$ cat src/rtl/vector_abs_pkg.sv
// rtl/vector_abs_pkg.sv - shared constants, result type and saturation helper for vector_abs
//
// Contents:
//   VECTOR_ABS_W      default component/result width (32)
//   VECTOR_ABS_MAX_W  widest WIDTH the saturation helper can describe
//   vector_abs_res_t  result record at the default width (abs, ovf)
//   vector_abs_sat_value(width)  all-ones saturation value for a given width

package vector_abs_pkg;

  localparam int unsigned VECTOR_ABS_W     = 32;
  localparam int unsigned VECTOR_ABS_MAX_W = 64;

  typedef struct packed {
    logic [VECTOR_ABS_W-1:0] abs;
    logic                    ovf;
  } vector_abs_res_t;

  // Returns 2^width - 1 in a fixed-size container; callers take the low
  // `width` bits. Widths at or above the container size give all ones.
  function automatic logic [VECTOR_ABS_MAX_W-1:0] vector_abs_sat_value(input int unsigned width);
    logic [VECTOR_ABS_MAX_W-1:0] ones;
    ones = '1;
    if (width >= VECTOR_ABS_MAX_W) begin
      return ones;
    end
    return (ones >> (VECTOR_ABS_MAX_W - width));
  endfunction

endpackage : vector_abs_pkg

$ cat src/rtl/vector_abs_minmax.sv
// rtl/vector_abs_minmax.sv - combinational unsigned max/min selector
//
// Ports:
//   x_i    in  WIDTH  first operand, unsigned
//   y_i    in  WIDTH  second operand, unsigned
//   max_o  out WIDTH  larger operand (x_i on a tie)
//   min_o  out WIDTH  smaller operand (y_i on a tie)

module minmax
  import vector_abs_pkg::*;
#(
  parameter int unsigned WIDTH = VECTOR_ABS_W
) (
  input  logic [WIDTH-1:0] x_i,
  input  logic [WIDTH-1:0] y_i,
  output logic [WIDTH-1:0] max_o,
  output logic [WIDTH-1:0] min_o
);

  logic x_lt_y;

  // Strict less-than so equal operands route x to max.
  assign x_lt_y = (x_i < y_i);

  always_comb begin
    max_o = x_i;
    min_o = y_i;
    if (x_lt_y) begin
      max_o = y_i;
      min_o = x_i;
    end
  end

endmodule : minmax

$ cat src/rtl/vector_abs.sv
// rtl/vector_abs.sv - registered alpha-max-plus-beta-min magnitude estimate, max + min/2
//
// Ports:
//   clk_i    in  1      clock, rising edge
//   rst_ni   in  1      asynchronous active-low reset
//   valid_i  in  1      x/y pair valid this cycle (always accepted)
//   x        in  WIDTH  first component, unsigned
//   y        in  WIDTH  second component, unsigned
//   valid_o  out 1      abs holds a new result this cycle
//   abs      out WIDTH  magnitude estimate
//   ovf_o    out 1      carry-out of the full-precision sum for the current result
//
// Build option: define VECTOR_ABS_SAT_EN to clamp abs to all ones on carry-out;
// otherwise abs wraps modulo 2^WIDTH. ovf_o is the same in both builds.

module vector_abs
  import vector_abs_pkg::*;
#(
  parameter int unsigned WIDTH = VECTOR_ABS_W
) (
  input  logic             clk_i,
  input  logic             rst_ni,
  input  logic             valid_i,
  input  logic [WIDTH-1:0] x,
  input  logic [WIDTH-1:0] y,
  output logic             valid_o,
  output logic [WIDTH-1:0] abs,
  output logic             ovf_o
);

  logic [WIDTH-1:0] max_w;
  logic [WIDTH-1:0] min_w;
  logic [WIDTH-1:0] half_min;
  logic [WIDTH:0]   sum_full;
  logic             carry;

  logic [WIDTH-1:0] abs_d, abs_q;
  logic             ovf_d, ovf_q;
  logic             valid_d, valid_q;

  minmax #(
    .WIDTH (WIDTH)
  ) u_minmax (
    .x_i   (x),
    .y_i   (y),
    .max_o (max_w),
    .min_o (min_w)
  );

  // Logical shift: min/2 truncates toward zero.
  assign half_min = min_w >> 1;
  assign sum_full = {1'b0, max_w} + {1'b0, half_min};
  assign carry    = sum_full[WIDTH];

`ifdef VECTOR_ABS_SAT_EN
  localparam logic [VECTOR_ABS_MAX_W-1:0] SAT_FULL = vector_abs_sat_value(WIDTH);
  localparam logic [WIDTH-1:0]            SAT_VAL  = SAT_FULL[WIDTH-1:0];

  always_comb begin
    abs_d = sum_full[WIDTH-1:0];
    if (carry) begin
      abs_d = SAT_VAL;
    end
  end
`else
  always_comb begin
    abs_d = sum_full[WIDTH-1:0];
  end
`endif

  assign ovf_d   = carry;
  assign valid_d = valid_i;

  // Result registers only load on an accepted pair, so abs/ovf_o hold
  // through idle cycles while valid_o drops.
  always_ff @(posedge clk_i or negedge rst_ni) begin
    if (!rst_ni) begin
      abs_q   <= '0;
      ovf_q   <= 1'b0;
      valid_q <= 1'b0;
    end else begin
      valid_q <= valid_d;
      if (valid_i) begin
        abs_q <= abs_d;
        ovf_q <= ovf_d;
      end
    end
  end

  assign abs     = abs_q;
  assign ovf_o   = ovf_q;
  assign valid_o = valid_q;

endmodule : vector_abs

$ cat config.mk
export PLATFORM = asap7
export DESIGN_NAME = vector_abs
export DESIGN_NICKNAME = d
export VERILOG_FILES = /design/src/rtl/vector_abs_pkg.sv /design/src/rtl/vector_abs_minmax.sv /design/src/rtl/vector_abs.sv
export SDC_FILE = /design/constraint.sdc
export NUM_CORES = 1
export LEC_CHECK = 0
export BUFFER_PORTS_ARGS = -buffer_cell BUFx2_ASAP7_75t_R
export CORE_MARGIN = 1
export CORE_UTILIZATION = 60
export CORNER = BC
export DETAILED_ROUTE_END_ITERATION = 10
export PLACE_DENSITY = 0.83
export SLEW_MARGIN = 20
export SYNTH_ARGS = -nofsm -noshare
export SYNTH_HDL_FRONTEND = slang
export SYNTH_SLANG_ARGS = --single-unit
$ cat constraint.sdc
# times in ps, capacitances in fF
create_clock -name clk_i -period 1240 [get_ports clk_i]
set_clock_uncertainty 10 [all_clocks]
set_input_delay 124 -clock clk_i [delete_from_list [all_inputs] [get_ports clk_i]]
set_output_delay 124 -clock clk_i [all_outputs]
set_load 1 [all_outputs]
=== After elaboration in Yosys (flattened, before gate mapping) ===
Cells that the tools add are included.

* Muxes and demuxes: 2
* Magnitude comparators: 1
* Add/subtract/negate cells: 1

{| class="wikitable"
|+ Operators by type and width
! cell !! count
|-
| two-way mux 32 bit || 2
|-
| adder 32 x 31 -> 33 bit || 1
|-
| less-than comparator 32 bit || 1
|}

* Bits of input ports: 67
* Word-level logic and storage cells: 7
* Register bits after elaboration: 34
* Output and inout bits: 34

=== Longest topological paths before layout ===
Gate-level depths: netlist of run 1.

* Depth after elaboration: 3
* Gate-level depth with buffers: 19
* Mapped depth without buffers: 15

=== By module ===
A second synthesis of run 1 with hierarchy kept.

* Cell total of the unflattened synthesis: 729
* Area total of the unflattened synthesis: 85.993 um^2

{| class="wikitable"
|+ By module, submodules not included
! module !! seq. area each (um^2) !! times used !! cells an instance !! area each (um^2)
|-
| vector_abs || 12.889 || 1 || 431 || 56.177
|-
| minmax || 0.000 || 1 || 298 || 29.816
|}

=== Least setup slack after synthesis of run 1 ===
Ideal clock, no wire load.

* Kind: in2reg
* Start: input port y[13]
* End: register abs_q[24] (netlist: abs[24])
* Slack: 682.7 ps
* Path buffers: 4
* Data required time: 1,224.1 ps
* Setup time: 5.9 ps
* Data arrival time: 541.4 ps
* Stages on the path: 19
* Path through: BUFx2 INVx1 OA211x2 OA211x2 AO221x1 AO21x2 OR3x1 BUFx3 BUFx2 BUFx2 AND3x1 NOR2x1 FAx1 AO221x2 AO21x1 OA211x2 OA211x2 OR4x1 OA211x2

* Word-level cells in the longest chain between the ends: 3
* Elaborated cells on any way between the ends: 4
* Those cells by class: add/sub (1); order compare (1); mux (2)

{| class="wikitable"
|+ RTL lines
! what !! RTL line !! source
|-
| start: declaration || vector_abs.sv:25 || <nowiki>input logic [WIDTH-1:0] y,</nowiki>
|-
| less-than comparator 32 bit || vector_abs_minmax.sv:23 || <nowiki>assign x_lt_y = (x_i < y_i);</nowiki>
|-
| two-way mux 32 bit || vector_abs_minmax.sv:28 || <nowiki>if (x_lt_y) begin</nowiki>
|-
| adder 32 x 31 -> 33 bit (*) || vector_abs.sv:52 || <nowiki>assign sum_full = {1'b0, max_w} + {1'b0, half_min};</nowiki>
|-
| end signal: assignment || vector_abs.sv:84 || <nowiki>abs_q <= abs_d;</nowiki>
|-
| end: declaration || vector_abs.sv:37 || <nowiki>logic [WIDTH-1:0] abs_d, abs_q;</nowiki>
|}

Mark *: on every way between the ends. The rest lies on a longest branch, timed or not.
A chain may end at the register's enable or synchronous reset.

=== Worst setup path after layout of run 1 ===
* Start: input port x[10]
* End: register abs_q[24] (netlist: abs[24])

* Word-level cells in the longest chain between the ends: 3
* Elaborated cells on any way between the ends: 4
* Those cells by class: add/sub (1); order compare (1); mux (2)

{| class="wikitable"
|+ RTL lines
! what !! RTL line !! source
|-
| start: declaration || vector_abs.sv:24 || <nowiki>input logic [WIDTH-1:0] x,</nowiki>
|-
| less-than comparator 32 bit || vector_abs_minmax.sv:23 ||
|-
| two-way mux 32 bit || vector_abs_minmax.sv:28 ||
|-
| adder 32 x 31 -> 33 bit (*) || vector_abs.sv:52 ||
|}

Marks and branches as above.

==> results of run 1 <==
==> cells in the mapped netlist, types with 12 or more instances <==
| master | count | area share (%) |
|---|---|---|
| AND2x2 | 72 | 5.2 |
| AND3x1 | 43 | 3.1 |
| AND4x1 | 53 | 4.4 |
| AO21x1 | 84 | 6.0 |
| AO22x1 | 18 | 1.9 |
| AO31x2 | 14 | 2.7 |
| AOI21x1 | 17 | 1.6 |
| BUFx2 | 87 | 5.2 |
| BUFx3 | 16 | 1.1 |
| DFFASRHQNx1 | 34 | 11 |
| INVx1 | 87 | 3.1 |
| NAND2x1 | 61 | 4.4 |
| NOR2x1 | 36 | 2.6 |
| NOR3x1 | 12 | 1.6 |
| OA211x2 | 41 | 3.9 |
| OA21x2 | 55 | 4.6 |
| OA31x2 | 36 | 6.4 |
| OAI21x1 | 25 | 2.4 |
| OR2x2 | 32 | 2.3 |
| OR3x1 | 25 | 1.8 |
| OR4x1 | 25 | 2.1 |
| XNOR2x2 | 58 | 7.6 |
| XOR2x2 | 22 | 2.9 |
==> cell type report <==
type	count	area, um^2	area share, %
clock buffer	8	0.991	0.778
inverter	87	3.81	2.99
timing repair buffer	105	7.73	6.07
tap	104	3.03	2.38
sequential	34	12.9	10.1
tie	34	1.49	1.17
multi-input combinational	825	97.4	76.5
==> cell usage in the layout (no fill, tap or decap), drive strengths merged, types with 32 or more instances in the layout <==
master     instances
XNOR2             67
AO21              85
INV               87
TIEHI             34
NOR2              36
AND2              72
OA21              55
OA211             41
AND4              53
OR2               32
NAND2             61
BUF              113
OA31              36
DFFASRHQN         34
AND3              43
==> power by group <==
group	leakage, nW	switching, mW	internal (mW)
logic	75.5	0.108	0.117
clock network	0.805	0.0138	0.0197
registers	4.08	0.00869	0.0556
total	80.4	0.130	0.192
==> routing by layer <==
| layer | wire (um) | up-vias |
|---|---|---|
| M7 | 0 | - |
| M1 | - | 3830 |
| M5 | 67 | 0 |
| M3 | 1240 | 640 |
| M6 | 0 | 0 |
| M4 | 350 | 77 |
| M2 | 1030 | 5309 |
==> state kept, by name (all words and copies together) (netlist names) <==
| name | count |
|---|---|
| abs | 32 |
| ovf_o | 1 |
| valid_o | 1 |
==> cells by family (layout without fill, tap and decap cells) <==
group,after synthesis,after routing
buffers and inverters,193,200
AOI/OAI and AO/OA,346,346
xor gates and xnor gates,89,89
adders and majority gates,10,10
and+or+nand+nor,380,380
DFF,34,34
other,1,34
==> critical path, delay by kind of cell <==
family                     cells  cell delay, ps
AOI/OAI and AO/OA              9             281
and+or+nand+nor                4             138
buffers and inverters          2              72
xor gates and xnor gates       1              29
adders and majority gates      1              18
==> how the worst max path moves through the flow <==
stage	start	end	slack (ps)
6_report	x[10]	abs[24]	577
2_1_floorplan	y[13]	abs[24]	683
5_1_grt	x[10]	abs[24]	569
3_3_place_gp	x[10]	abs[24]	549
4_1_cts	x[10]	abs[24]	588
3_5_place_dp	x[10]	abs[24]	546
==> per-stage QoR <==
stage / area, um^2 / hold WS, ps / power (mW)
after floorplan: 124 / 33.5 / 0.255
after global placement: 126 / 35.9 / 0.287
after detailed placement: 126 / 36.4 / 0.289
after CTS: 127 / 36.7 / 0.322
after global routing: 127 / 38.8 / 0.333
final: 127 / 36.6 / 0.322
==> metrics.txt, run 1 <==
status=finished, final reports clean; worst vdd ir=0.955 mV; Compound-Gate Fraction of Synth Area=37.1%; post-CTS sizing=0; Min-Delay Path Class=reg2reg; vias per cell=8.23; Adder-Cell Fraction of Synth Area=1.13%; Crit path arrival time=690 ps; Final Cycle Share=53.5%; post-layout util=63.9%; vias in the first global route=8628; Hold Path Sink=abs[17]; setup bufs post-CTS=0; Synth-to-Final Area Change=4.15%; CP Class=in2reg; M3 Usage GRT=22.4%; RSZ-0062 raised after global routing=false; Initial Util=61.3%; Clock Sinks=34; total grt overflow=0; CTS root buffer=BUFx4; Final TNS setup=0 ps; share of layout cells above drive strength 1=42.9%; pre-CTS WS=546 ps; drt pass-1 iters=4; Max-Slew Margin vs Limit=23.3%; Final ANT Viol Nets=0; synthesized area=122 um^2; Nets=1160; M2 GRT Util=30.9%; Core Rows=52; cells after synthesis=1053; Final WS setup=577 ps; core area=199 um^2; Hold Violations, Final=0; worst-margin pin slew=245 ps; Worst-path clk slew=15 ps; largest family of logic cells by synthesized area=compound AO/OA/AOI/OAI gates; CTS tree=done; Final setup viols=0; Fill cells=1164; crit-path cells=BUFx2 > XNOR2x2 > OA211x2 > AO22x1 > AO221x1 > AO21x2 > OR3x1 > BUFx3 > AND3x1 > NOR2x1 > FAx1 > AO221x2 > AO21x1 > OA211x2 > OA211x2 > OR4x1 > OA211x2; hold buffer count at CTS=0; via count=9856; clock buffer depth=2; worst reg2reg setup slack=1130 ps; unique cell type count in the Yosys netlist=43; first-pass GRT wire length=4.24 mm; DP Wirelength=2.05 mm; M4 GRT Util=3.15%; TritonCTS buffer count=5; H-tree lvl count=2; Ys Warns=1; gpl congestion=0.577; WP data required=1266 ps; Layout Cells excl Fill=1197; Post-synth ARST share=100%; reg2reg path depth=3; Port Buffer Count=100; DR iter-0 viols=293; beginning of the worst hold path=abs[17]; XOR/XNOR Fraction of Synth Area=11.8%; Max stage delay on crit path=79 ps; crit path capture type=flip-flop; crit-path max FO=49; Synth Flop Type=DFFASRHQNx1; Diodes inserted=0; max-cap violation count=0; busiest grt layer=M2; residual DRC count=0; Avg Inst Size Synth=0.116 um^2; FF-to-FF Start=abs[25]; reg2reg end=abs[25]; Slowest cell on crit path=AO21x2; num ports=101; post-synthesis sequential area ratio=10.5%; power per cell area=2530 nW/um^2; Slew Limit Fails=0; Top cell by count, worst path=OA211x2; LEAKAGE=80.4 nW; Die Span X=16.3 um; CP Launch Type=input pin; drt total wl=2.69 mm; fin crit period=663 ps; post-synthesis register bit count=34; simple-gate share of the synthesized area=29.6%; clock latency at the later pin of the worst-skew pair=41 ps; Wirelength per Cell=2.25 um; fmax=1510 MHz; Die Ht=16.3 um; Placed Cells=1189; Hold Crit Depth=1; Total GRT Usage=12.0%; largest net degree at the start of global routing=61; full die area=265 um^2
(Power assumes the default switching activity.)
==> run 2, diff against run 1 <==
--- a/config.mk
+++ b/config.mk
@@ -5,12 +5,13 @@
 export SDC_FILE = /design/constraint.sdc
 export NUM_CORES = 1
 export LEC_CHECK = 0
+export ABC_AREA = 1
 export BUFFER_PORTS_ARGS = -buffer_cell BUFx2_ASAP7_75t_R
 export CORE_MARGIN = 1
-export CORE_UTILIZATION = 60
+export CORE_UTILIZATION = 56
 export CORNER = BC
 export DETAILED_ROUTE_END_ITERATION = 10
-export PLACE_DENSITY = 0.83
+export PLACE_DENSITY = 0.81
 export SLEW_MARGIN = 20
 export SYNTH_ARGS = -nofsm -noshare
 export SYNTH_HDL_FRONTEND = slang
==> constraint.sdc (replaced) <==
# times in ps, capacitances in fF
create_clock -name clk_i -period 610 [get_ports clk_i]
set_clock_uncertainty 10 [all_clocks]
set_input_delay 61 -clock clk_i [delete_from_list [all_inputs] [get_ports clk_i]]
set_output_delay 61 -clock clk_i [all_outputs]
set_load 1 [all_outputs]
==> run 2 against run 1 <==
Non-clock buffer count increased by 2. Synthesized cell count is 10% higher. First-iteration DRC count is 54% lower. Combinational power grew to 3.0 times the previous value. Cell count is 16% higher. Critical path type unchanged. Worst hold slack worse by 16 ps. Sequential power is 110% higher. Via count shrank 8.7%. Synthesized area grew 5.4%. Die area up 11%. Critical endpoint is now abs[28].
==> metrics.txt, run 2 <==
setup bufs post-CTS=0 (unchanged); Max stage delay on crit path=58 ps (was 79 ps); Ys Warns=1 (unchanged); largest cells by area after synthesis=AOI21x1, NOR2x1, NAND2x1, OAI21x1, DFFASRHQNx1 (was DFFASRHQNx1, XNOR2x2, OA31x2, AO21x1, BUFx2); count leader, synth=NOR2x1; Min-Delay Path Class=in2async (was reg2reg); WP data required=625 ps (was 1266 ps); CTS tree=done (unchanged); Fill cells=1295 (was 1164); power per cell area=6430 nW/um^2 (was 2530 nW/um^2); Initial Util=57.4% (was 61.3%); Final ANT Viol Nets=0 (unchanged); via count=8994 (was 9856); RSZ-0062 raised after global routing=false (unchanged); full die area=295 um^2 (was 265 um^2); post-CTS sizing=0 (unchanged); clock buffer depth=2 (unchanged); crit-path max FO=42 (was 49); Final TNS setup=0 ps (unchanged); synthesized area=129 um^2 (was 122 um^2); total grt overflow=0 (unchanged); vias per cell=6.50 (was 8.23); fin crit period=492 ps; Total GRT Usage=9.71% (was 12.0%); clock latency at the later pin of the worst-skew pair=41 ps (about the same); CP Class=in2reg (unchanged); worst-margin pin slew=192 ps (was 245 ps); crit-path cells=BUFx2 > XOR2x2 > NOR2x1 > NAND3x1 > NOR2x2 > OAI21x1 > NAND2x2 > BUFx6f > NOR2x2 > NAND2x1 > NAND2x2 > INVx1 > FAx1 > INVx1 > OAI21x1 > INVx1 > NOR2x1 > OAI21x1 > NAND2x1 > XOR2x1 > OAI21x1 (was BUFx2 > XNOR2x2 > OA211x2 > AO22x1 > AO221x1 > AO21x2 > OR3x1 > BUFx3 > AND3x1 > NOR2x1 > FAx1 > AO221x2 > AO21x1 > OA211x2 > OA211x2 > OR4x1 > OA211x2); max-cap violation count=0 (unchanged); Worst-path clk slew=16 ps (was 15 ps); DP Wirelength=2.11 mm (was 2.05 mm); Slew Limit Fails=0 (unchanged); Synth-to-Final Area Change=7.34% (was 4.15%); core area=225 um^2 (was 199 um^2); largest net degree at the start of global routing=52 (was 61); status=finished, final reports clean (unchanged); drt pass-1 iters=3 (was 4); Die Span X=17.2 um (was 16.3 um); commonest non-fill, non-tap cells in the layout=NOR2x1, NAND2x1, INVx1, AOI21x1, OAI21x1 (was BUFx2, INVx1, AO21x1, AND2x2, NAND2x1); share of layout cells above drive strength 1=24.7% (was 42.9%); Wirelength per Cell=1.69 um (was 2.25 um); LEAKAGE=79.9 nW (was 80.4 nW); Post-synth ARST share=100% (unchanged); post-synthesis register bit count=34 (unchanged); CTS root buffer=BUFx4 (unchanged); post-synthesis sequential area ratio=10.0% (was 10.5%); Diodes inserted=0 (unchanged); Avg Inst Size Synth=0.111 um^2 (was 0.116 um^2); drt total wl=2.34 mm (was 2.69 mm); gpl congestion=0.620 (was 0.577); DR iter-0 viols=135 (was 293); Core Rows=55 (was 52); H-tree lvl count=2 (unchanged); FF/Latch Area=12.9 um^2 (unchanged); max reg flops=32 (unchanged); Synth Flop Type=DFFASRHQNx1 (unchanged); CP Launch Type=input pin (unchanged); hold buffer count at CTS=0 (unchanged); Crit path arrival time=508 ps (was 690 ps); Top cell by count, worst path=OAI21x1 (was OA211x2); Nets=1340 (was 1160); worst vdd ir=3.15 mV (was 0.955 mV); synth cell count leaders=NOR2x1, NAND2x1, INVx1, AOI21x1, OAI21x1 (was BUFx2, INVx1, AO21x1, AND2x2, NAND2x1); area of the multi-input gates=103 um^2 (was 97.4 um^2); TritonCTS buffer count=5 (unchanged); Port Buffer Count=100 (unchanged); cells after synthesis=1160 (was 1053); Clock Sinks=34 (unchanged); Final setup viols=0 (unchanged); Hold Violations, Final=0 (unchanged); Max-Slew Margin vs Limit=40.1% (was 23.3%); vias in the first global route=8330 (was 8628); post-layout util=61.6% (was 63.9%); num ports=101 (unchanged); fmax=2030 MHz; top cell type's share of synthesized area=12.5% (was 10.5%); residual DRC count=0 (unchanged); Slowest cell on crit path=NOR2x2 (was AO21x2); Final Cycle Share=80.7%; first-pass GRT wire length=3.88 mm (was 4.24 mm); most common cell after layout, fill and taps aside=NOR2x1 (was BUFx2); Die Ht=17.2 um (was 16.3 um); cell taking the most area after synthesis=AOI21x1 (was DFFASRHQNx1); unique cell type count in the Yosys netlist=31 (was 43); crit path capture type=flip-flop (unchanged)
==> run 2: final timing paths <==
path,from,cells after the start,endpoint,slack [ps]
worst max-delay path,x[30],21,abs[28],118
worst min-delay path,rst_ni,1,ovf_o,21
worst max register to register,ovf_o,2,ovf_o,510
worst min register to register,abs[18],3,abs[18],37
max in group asynchronous,rst_ni,1,abs[1],537
min in group clk_i,abs[18],3,abs[18],37
==> run 2: stage by stage <==
step / area, um^2 / hold WS (ps) / instances / power (mW) / setup WS, ps
global placement: 137 / 36.2 / 1375 / 0.818 / 82.5
global route: 138 / 21.5 / 1383 / 0.927 / 104
CTS: 138 / 25.9 / 1383 / 0.893 / 121
floorplan: 130 / 34.1 / 1193 / 0.727 / 192
detailed placement: 137 / 36.3 / 1375 / 0.825 / 77.5
finish: 138 / 20.6 / 1383 / 0.889 / 118
==> run 2: layout make-up <==
| type | instances | area share [%] |
|---|---|---|
| Tie cell | 34 | 1.08 |
| Timing Repair Buffer | 107 | 5.80 |
| Tap cell | 110 | 2.32 |
| Sequential cell | 34 | 9.32 |
| Inverter | 196 | 6.45 |
| Multi-Input combinational cell | 894 | 74.3 |
| Clock buffer | 8 | 0.717 |
==> run 2: worst max-delay path, delay by kind of cell <==
kind | cells | cell delay, ps
AND/OR/NAND/NOR | 9 | 205
AO/OA/AOI/OAI | 4 | 52
adder cells (fa/ha/maj) | 1 | 26
buffers and inverters | 5 | 99
XOR/XNOR | 2 | 41
==> run 2: routing by layer <==
layer / up-vias / wire (um) / global-route usage [%]
M1: 3781 / - / -
M2: 4779 / 1020 / 25.6
M3: 388 / 1070 / 18.3
M4: 46 / 190 / 1.67
M5: 0 / 48 / 1.64
M6: 0 / 0 / 0
M7: - / 0 / 0
==> run 2: logic make-up (layout without fill, tap and decap cells) <==
family	count (synthesis)	in the layout	share of synthesized area [%]
fa+ha+maj	4	4	0.464
flops	34	34	10.0
compound gates	283	283	25.4
simple gates	511	511	41.9
xor+xnor	96	96	12.1
other cells	1	34	0.0339
buf+inv	231	311	10.2
==> run 2: report_power, final <==
part           internal, mW  switching, mW
Sequential            0.120         0.0160
Combinational         0.269          0.416
Clock                0.0400         0.0287
